`config.mk`:
```
export PLATFORM = asap7
export DESIGN_NAME = block_out_fifo
export DESIGN_NICKNAME = d
export VERILOG_FILES = /design/src/rtl/block_out_fifo.sv
export SDC_FILE = /design/constraint.sdc
export NUM_CORES = 1
export LEC_CHECK = 0
export BUFFER_PORTS_ARGS = -buffer_cell BUFx2_ASAP7_75t_R
export CAP_MARGIN = 10
export CORE_ASPECT_RATIO = 1.75
export CORE_MARGIN = 3
export CORE_UTILIZATION = 52
export CORNER = WC
export CTS_CLUSTER_DIAMETER = 15
export DETAILED_ROUTE_END_ITERATION = 6
export HOLD_SLACK_MARGIN = 6.0
export PLACE_DENSITY = 0.69
export SETUP_SLACK_MARGIN = 40.0
export SLEW_MARGIN = 20
export SYNTH_ARGS = -nofsm -noshare
export SYNTH_HDL_FRONTEND = slang
export SYNTH_SLANG_ARGS = --single-unit
export TNS_END_PERCENT = 5
```
`constraint.sdc`:
```
# times in ps, capacitances in fF
create_clock -name clk -period 570 [get_ports clk]
set_clock_uncertainty 20 [all_clocks]
set_input_delay 57 -clock clk [delete_from_list [all_inputs] [get_ports clk]]
set_output_delay 57 -clock clk [all_outputs]
set_load 2 [all_outputs]
```
`src/rtl/block_out_fifo.sv`:
```
// Output FIFO between the block combiner and an AXI4-Stream sink: first-word-fall-through,
// drop-on-full with a sticky overflow flag. Define BLOCK_OUT_FIFO_BYTESWAP_EN for little-endian byte order on the output.
module block_out_fifo #(
  parameter int BLOCK_SIZE  = 64,
  parameter int DEPTH       = 8,
  parameter int AFULL_LEVEL = DEPTH - 2
) (
  input  logic                      clk,
  input  logic                      rst,
  input  logic [BLOCK_SIZE-1:0]     in_data,
  input  logic                      in_valid,
  input  logic                      in_last,
  input  logic [BLOCK_SIZE/8-1:0]   in_keep,
  output logic [BLOCK_SIZE-1:0]     m_axis_tdata,
  output logic [BLOCK_SIZE/8-1:0]   m_axis_tkeep,
  output logic                      m_axis_tlast,
  output logic                      m_axis_tvalid,
  input  logic                      m_axis_tready,
  output logic [$clog2(DEPTH):0]    fill_level,
  output logic                      almost_full,
  output logic                      overflow
);

  localparam int KW = BLOCK_SIZE / 8;
  localparam int AW = $clog2(DEPTH);
  localparam logic [AW:0] AFULL_CNT = AFULL_LEVEL[AW:0];

  typedef struct packed {
    logic [BLOCK_SIZE-1:0] data;
    logic [KW-1:0]         keep;
    logic                  last;
  } entry_t;

  entry_t      mem_q [DEPTH];
  entry_t      head;
  logic [AW:0] wr_ptr_q, wr_ptr_d;
  logic [AW:0] rd_ptr_q, rd_ptr_d;
  logic        overflow_q, overflow_d;
  logic        empty, full, pop, wr_en;

  // Full is the same slot with opposite wrap bits; empty is identical pointers.
  assign empty = (wr_ptr_q == rd_ptr_q);
  assign full  = (wr_ptr_q[AW] != rd_ptr_q[AW]) && (wr_ptr_q[AW-1:0] == rd_ptr_q[AW-1:0]);
  assign pop   = m_axis_tvalid & m_axis_tready;
  // A push into a full FIFO still lands when the head leaves on the same edge.
  assign wr_en = in_valid & ~rst & (~full | pop);

  // NOTE: combinational blocks use blocking '=' and assign every output first,
  // so no latch is inferred; clocked blocks below use non-blocking '<=' only.
  always_comb begin
    wr_ptr_d   = wr_ptr_q + {{AW{1'b0}}, wr_en};
    rd_ptr_d   = rd_ptr_q + {{AW{1'b0}}, pop};
    overflow_d = overflow_q | (in_valid & full & ~pop);
  end

  always_ff @(posedge clk) begin
    if (rst) begin
      wr_ptr_q   <= '0;
      rd_ptr_q   <= '0;
      overflow_q <= 1'b0;
    end else begin
      wr_ptr_q   <= wr_ptr_d;
      rd_ptr_q   <= rd_ptr_d;
      overflow_q <= overflow_d;
    end
  end

  // NOTE: storage has no reset; the pointers alone decide which entries are live.
  always_ff @(posedge clk) begin
    if (wr_en) begin
      mem_q[wr_ptr_q[AW-1:0]] <= '{data: in_data, keep: in_keep, last: in_last};
    end
  end

  // The head slot is never overwritten while it is unread, so outputs stay stable under stall.
  assign head          = mem_q[rd_ptr_q[AW-1:0]];
  assign m_axis_tvalid = ~empty;
  assign m_axis_tlast  = m_axis_tvalid & head.last;
  assign fill_level    = wr_ptr_q - rd_ptr_q;
  assign almost_full   = (fill_level >= AFULL_CNT);
  assign overflow      = overflow_q;

`ifdef BLOCK_OUT_FIFO_BYTESWAP_EN
  // Stream byte 0 sits at the MSB of the block; AXI wants it on lane 0.
  always_comb begin
    m_axis_tdata = '0;
    m_axis_tkeep = '0;
    for (int k = 0; k < KW; k++) begin
      m_axis_tdata[8*k +: 8] = head.data[BLOCK_SIZE-8-8*k +: 8];
      m_axis_tkeep[k]        = head.keep[KW-1-k];
    end
  end
`else
  assign m_axis_tdata = head.data;
  assign m_axis_tkeep = head.keep;
`endif

endmodule

```
### Word level (Yosys, flattened, before mapping)

Memory sizes are Yosys's and may differ from the RTL's. A register that Yosys moved wholly into a read port is not among the register bits.
Index checks and enable logic that the tools add are counted.

* register bits after elaboration: 9
* bits in writable memories: 584
* input bits: 77
* memories: 1
* logic and storage cells: 27
* output and inout bits: 80

* muxes and demuxes: 3
* equality and inequality tests: 3
* reduce and logical (&&, ||, !) cells: 1
* $add $sub $neg: 3
* bitwise logic cells: 12
* order comparisons: 1

Memory list
* mem_q: words 8, width 73, read ports 1, clocked after memory_dff 1, write ports 1, RTL line 34 `entry_t mem_q [DEPTH];`

Operators with widths (count)
* 4-bit by 1-bit adder with 4-bit output: 2
* 1-bit AND: 6
* 4-bit equality test: 1
* 4-bit by 3-bit >= comparator with 1-bit output, second input constant: 1
* 1-bit inverter: 4
* 4-bit subtractor: 1
* 3-bit equality test: 1
* 3-bit 2-to-1 mux: 1
* 1-bit 2-to-1 mux: 2
* 1-bit OR: 2
* 1-bit logical AND: 1
* 1-bit != test: 1

### Logic depth before layout (Yosys ltp)

Gate-level depths: netlist of the first run.

* depth in word-level cells: 7
* mapped depth: 9
* mapped depth without buffers: 6

### Least setup slack after synthesis of the first run

OpenSTA, ideal clock, no wires.

* path kind: register -> output
* start: register rd_ptr_q[0]
* end: output port almost_full
* arrival time: 457.8 ps
* data required time: 493.0 ps
* path buffers: 3
* cell stages (with the launch flop): 10
* setup slack: 35.2 ps
* cell sequence: DFFHQNx1 -> BUFx3 -> BUFx2 -> BUFx2 -> INVx1 -> AND2x2 -> FAx1 -> FAx1 -> INVx1 -> AO21x1

* cells in the longest elaborated chain, start to end: 2

RTL lines
* start, declared: RTL line 37 `logic [AW:0] rd_ptr_q, rd_ptr_d;`
* start signal, assigned: RTL line 63 `rd_ptr_q <= rd_ptr_d;`
* 4-bit subtractor: RTL line 79 `assign fill_level = wr_ptr_q - rd_ptr_q;`
* via fill_level[2]: RTL line 19 `output logic [$clog2(DEPTH):0] fill_level,`
* 4-bit by 3-bit >= comparator with 1-bit output: RTL line 80 `assign almost_full = (fill_level >= AFULL_CNT);`
* end, declared: RTL line 20 `output logic almost_full,`

The timed path passes the listed nets, and every way through them passes these cells.

==> results.toml, run 1 <==
[route]
drtPass1Iterations = 4
post_drt_wl_per_cell_um = 2.83
ant_nets = 0
routed_wl_um = 11200
wl_m3_um = 5850
drc = 0
num_vias = 31900
dr_wl_m4_um = 1370
drt_iter0_markers = 772
wl_m2_um = 3710
vias_per_cell = 8.09

[power]
leakage_nw = 6210
p_seq_share_pct = 46.4
clkPwrFrac_pct = 24.5
p_int_mw = 2.11
swShare_pct = 26.6
ir_drop_uv = 3710
switchingPower_mw = 0.770
p_total_mw = 2.89
p_comb_share_pct = 29.1
powerDensity_nw_per_um2 = 6140

[place]
placed_cells = 3609
portBuffers = 156
gp_congestion = 0.579
dpl.hpwl_um = 6380
pre_cts_slack_ps = 39.6

[run_status]
status = "finished with violations"
violations = "setup timing"

[worst_hold_path]
hp-class = "in -> reg"

[clock_tree]
clock_latency_ps = 152
cts_buffer_depth = 3
clk_pin_slew_ps = 26
numClockSinks = 593
htree_levels = 1
cts-root-buf = "BUFx8"
cts_tree = "built"
cts_buffers = 30

[critical_path]
cp-end-kind = "output port"
cp_max_fo = 64
cp_top_family = "flip-flops"
worst_ep_arrival_time_ps = 582
cp_slowest_stage_delay_ps = 127
critical_path_class = "reg -> out"
worstPathRequired_ps = 493
crit_path_start_kind = "flip-flop"
path_cells = "BUFx12f > BUFx16f > OA211x2 > OR3x1 > AND2x2 > BUFx2"
worst_path_max_delay_cell = "DFFHQNx3"
cp.buffers_inverters = 3

[timing]
maxSlewHeadroom_pct = 14.5
timing.setup.tns_ps = -6074
period_needed_ps = 659
fin_crit_sh_pct = 116
final_max_slew_viol_count = 0
worst_slack_ps = -89.3
hold_viol = 0
fmax_mhz = 1520
rsz0062_at_grt = "true"
hold_slack_ps = 14.3
tightest_slew_ps = 274
setup_violations = 159

[final_layout]
final_common_cell = "DFFHQNx1"
antenna_cells = 0
mostFrequentLayoutCells = "590 x DFFHQNx1, 449 x INVx1, 438 x OR3x1"
drive_gt1_share_pct = 34.9
syn_to_final_growth_pct = 14.0
fin_nets = 3729
finalNonFillerCells = 3946

[die]
dieArea_um2 = 1180
ios = 157
die_w_um = 27.3
fp-row-count = 137
initial_core_util_pct = 52.5
core_area_um2 = 785
die_h_um = 43.3

[global_routing]
grt_pass1_wl_um = 16500
overflow = 0
grt_usage_pct = 10.8
grt_pass1_vias = 29100
grt_max_degree = 80

[run]
maxCapViolations = 0

[synth]
synth_cell_types = 27
syn_inst = 3382
netlist_area_um2 = 412
ys_warn_count = 1
syn-num-nets = 3461
avgSynthCellArea_um2 = 0.122
ys_ff_latch = 593
synth-seq-area-share_pct = 41.9
[power by group through the flow]
stage	clock [mW]	combinational [mW]	sequential, mW
finish	0.707	0.842	1.34
global route	0.735	0.883	1.35
CTS	0.710	0.813	1.34
detailed placement	0	0.715	1.37
global placement	0	0.707	1.37
floorplan	0	0.583	1.36
[synth_stat cells, drive strengths merged]
cell type	instances	area, um2
AND5	5	0.583
NAND2	296	26.0
OA21	294	30.0
XNOR2	5	0.802
XOR2	3	0.481
AND3	152	13.3
OR3	438	38.3
INV	452	19.8
OR4	3	0.306
AOI21	147	17.1
AND2	78	6.94
BUF	307	23.5
AO21	301	26.3
OR5	5	0.583
FA	2	0.408
NAND3	1	0.160
NOR2	6	0.525
AND4	1	0.102
DFFHQN	593	173
OA211	293	34.2
[final timing paths]
check / start / to / slack, ps / cells after the start
min reg2reg: mem_q[1][63] / mem_q[1][63] / 76 / 2
max: rd_ptr_q[0] / m_axis_tdata[29] / -89 / 6
min: in_data[62] / mem_q[4][71] / 14 / 5
max reg2reg: rd_ptr_q[1] / mem_q[3][64] / -9 / 8
[sequential cells by signal, summed over array words and instances, names as in the netlist]
signal and cells:
overflow 1, wr_ptr_q 4, mem_q 584, rd_ptr_q 4
[worst min-delay path, delay by kind of cell]
kind | cells | cell delay, ps
AOI/OAI and AO/OA | 1 | 35
buffers and inverters | 4 | 114
[final cells by class]
type / count / area (um2)
clock buffer: 53 / 13.2
inverter: 452 / 19.9
fill: 4073 / 315
clock inverter: 1 / 0.0729
sequential: 593 / 173
tap: 274 / 7.99
timing repair buffer: 542 / 59.6
multi-input combinational: 2030 / 196
timing repair inverter: 1 / 0.0875
[stage by stage]
stage | area (um2) | utilization, %
2_1_floorplan | 412 | -
3_3_place_gp | 420 | 53.5
3_5_place_dp | 420 | 53.5
4_1_cts | 465 | 59.2
5_1_grt | 470 | 59.9
6_report | 470 | 59.9
[cell families (layout without fill, tap and decap cells)]
logic type	count (synthesis)	count (layout)	share of synthesized area, %
AOI/OAI and AO/OA	1035	1035	26.1
and+or+nand+nor	985	985	21.1
buffers and inverters	759	1049	10.5
DFF	593	593	41.9
xor gates and xnor gates	8	8	0.311
adders and majority gates	2	2	0.0990
[per-layer routing]
layer / track usage (%) / part of all wire (%) / up-vias
M7: 0 / 0 / -
M6: 0 / 0 / 0
M5: 1.81 / 2.2 / 2
M4: 2.33 / 12 / 186
M3: 24.2 / 52 / 2279
M2: 23.5 / 33 / 17600
M1: - / - / 11900
[what timing repair did]
item                       CTS  global route
hold endpoints to repair   592             3
hold buffers               234             3
cloned                      22             5
pin swaps                   25            42
setup endpoints to repair   78           657
setup buffers                4            15
resized for setup          269            82
Note: power is estimated with default switching activity, not from simulation.
==> run 2, diff against run 1 <==
==> constraint.sdc (replaced) <==
# times in ps, capacitances in fF
create_clock -name clk -period 690 [get_ports clk]
set_clock_uncertainty 20 [all_clocks]
set_input_delay 69 -clock clk [delete_from_list [all_inputs] [get_ports clk]]
set_output_delay 69 -clock clk [all_outputs]
set_load 2 [all_outputs]
==> run 2 against run 1 <==
The flow still finishes with violations (setup timing). Global-route usage shrank 0.20 points. First-iteration DRC count rose by 5.8%. Setup slack improved by 87 ps. Non-clock buffer count is 63 lower. Hold slack better by 5.9 ps. Wire length decreased by 1.8%. Total power shrank 19%. Flip-flop and latch count did not move. Via count is 0.79% lower. Largest power group unchanged.
==> results.toml, run 2 (synthesis results as in run 1) <==
[run_status]
status = "finished with violations"
violations = "setup timing"

[die]
fp-row-count = 137
initial_core_util_pct = 52.5
ios = 157
die_h_um = 43.3
core_area_um2 = 785
die_w_um = 27.3
dieArea_um2 = 1180

[timing]
rsz0062_at_grt = "true"
hold_slack_ps = 20.2
setup_violations = 6
maxSlewHeadroom_pct = 23.1
tightest_slew_ps = 246
hold_viol = 0
timing.setup.tns_ps = -9.43
final_max_slew_viol_count = 0
period_needed_ps = 693
fmax_mhz = 1440
fin_crit_sh_pct = 100
worst_slack_ps = -2.61

[critical_path]
worstPathRequired_ps = 601
cp_max_fo = 91
worst_path_max_delay_cell = "DFFHQNx3"
path_cells = "BUFx16f > BUFx12f > OA211x2 > OR3x1 > AND2x2 > BUFx2"
cp_slowest_stage_delay_ps = 124
critical_path_class = "reg -> out"
cp-end-kind = "output port"
worst_ep_arrival_time_ps = 604
cp_top_family = "buffers and inverters"
crit_path_start_kind = "flip-flop"
cp.buffers_inverters = 3

[place]
dpl.hpwl_um = 6100
placed_cells = 3576
gp_congestion = 0.564
portBuffers = 156

[final_layout]
antenna_cells = 0
final_util_pct = 57.6
syn_to_final_growth_pct = 9.62
drive_gt1_share_pct = 33.8
largest_reg_flops = 584
finalNonFillerCells = 3885
fin_nets = 3666
final_common_cell = "DFFHQNx1"
mostFrequentLayoutCells = "590 x DFFHQNx1, 448 x INVx1, 438 x OR3x1"

[route]
drt_iter0_markers = 817
num_vias = 31700
ant_nets = 0
vias_per_cell = 8.15
routed_wl_um = 11000
drc = 0
post_drt_wl_per_cell_um = 2.82
drtPass1Iterations = 5

[clock_tree]
cts-root-buf = "BUFx8"
htree_levels = 1
cts_buffer_depth = 3
numClockSinks = 593
cts_buffers = 30
cts_tree = "built"
clock_latency_ps = 150
clk_pin_slew_ps = 34

[global_routing]
grt_max_degree = 92
grt_pass1_vias = 28400
overflow = 0
grt_usage_pct = 10.6
grt_pass1_wl_um = 16200

[power]
swShare_pct = 27.3
p_comb_share_pct = 26.4
p_seq_share_pct = 47.0
leakage_nw = 5640
powerDensity_nw_per_um2 = 5200
p_int_mw = 1.70
ir_drop_uv = 3070
clkPwrFrac_pct = 26.6
switchingPower_mw = 0.641
p_total_mw = 2.35

[run]
maxCapViolations = 0

[worst_hold_path]
hp-class = "in -> reg"
==> run 2: path summary, 6_finish.rpt <==
check                    start                to  slack (ps)  cells past startpoint
setup / recovery   rd_ptr_q[0]  m_axis_tdata[34]          -3                      6
hold / removal     in_data[19]      mem_q[4][28]          20                      5
setup reg to reg   rd_ptr_q[0]      mem_q[2][61]          47                      8
hold reg to reg   mem_q[1][18]      mem_q[1][18]          77                      2
==> run 2: cell type report <==
cell class / count / area [um2]
inverters: 452 / 20.0
flip-flops and latches: 593 / 173
repair buffers: 479 / 40.0
fillers: 4106 / 333
well taps: 274 / 7.99
multi-input cells: 2030 / 196
repair inverters: 1 / 0.0875
clock buffers: 42 / 13.2
clock inverters: 14 / 1.34
==> run 2: tightest hold or removal path, delay by kind of cell <==
kind | cells | cell delay (ps)
compound gates | 1 | 35
buf+inv | 4 | 113
==> run 2: routing by layer <==
layer  vias up  wire [um]  global-route usage (%)
M2       17500       3790                    23.9
M1       11800          -                       -
M3        2228       5670                    23.4
M5           0        222                    1.56
M4         180       1300                    2.22
M7           -          0                       0
M6           0          0                       0
==> run 2: power by group through the flow <==
| stage | clock [mW] | combinational, mW | sequential [mW] |
|---|---|---|---|
| finish | 0.625 | 0.619 | 1.11 |
| global route | 0.648 | 0.653 | 1.11 |
| CTS | 0.625 | 0.617 | 1.11 |
| detailed placement | 0 | 0.586 | 1.13 |
| global placement | 0 | 0.579 | 1.13 |
| floorplan | 0 | 0.482 | 1.12 |
==> run 2: repair_timing <==
item	CTS	global route
gates resized for setup	57	28
pin swaps	2	6
hold endpoints to repair	592	0
cloned	3	2
setup endpoints to repair	77	420
setup buffers	5	2
hold buffers	239	0
==> run 2: stage by stage <==
step,worst slack [ps],instance area (um2)
finish,-2.61,452
global route,-19.7,452
CTS,5.06,450
detailed placement,68.5,416
global placement,71.4,416
floorplan,143,412
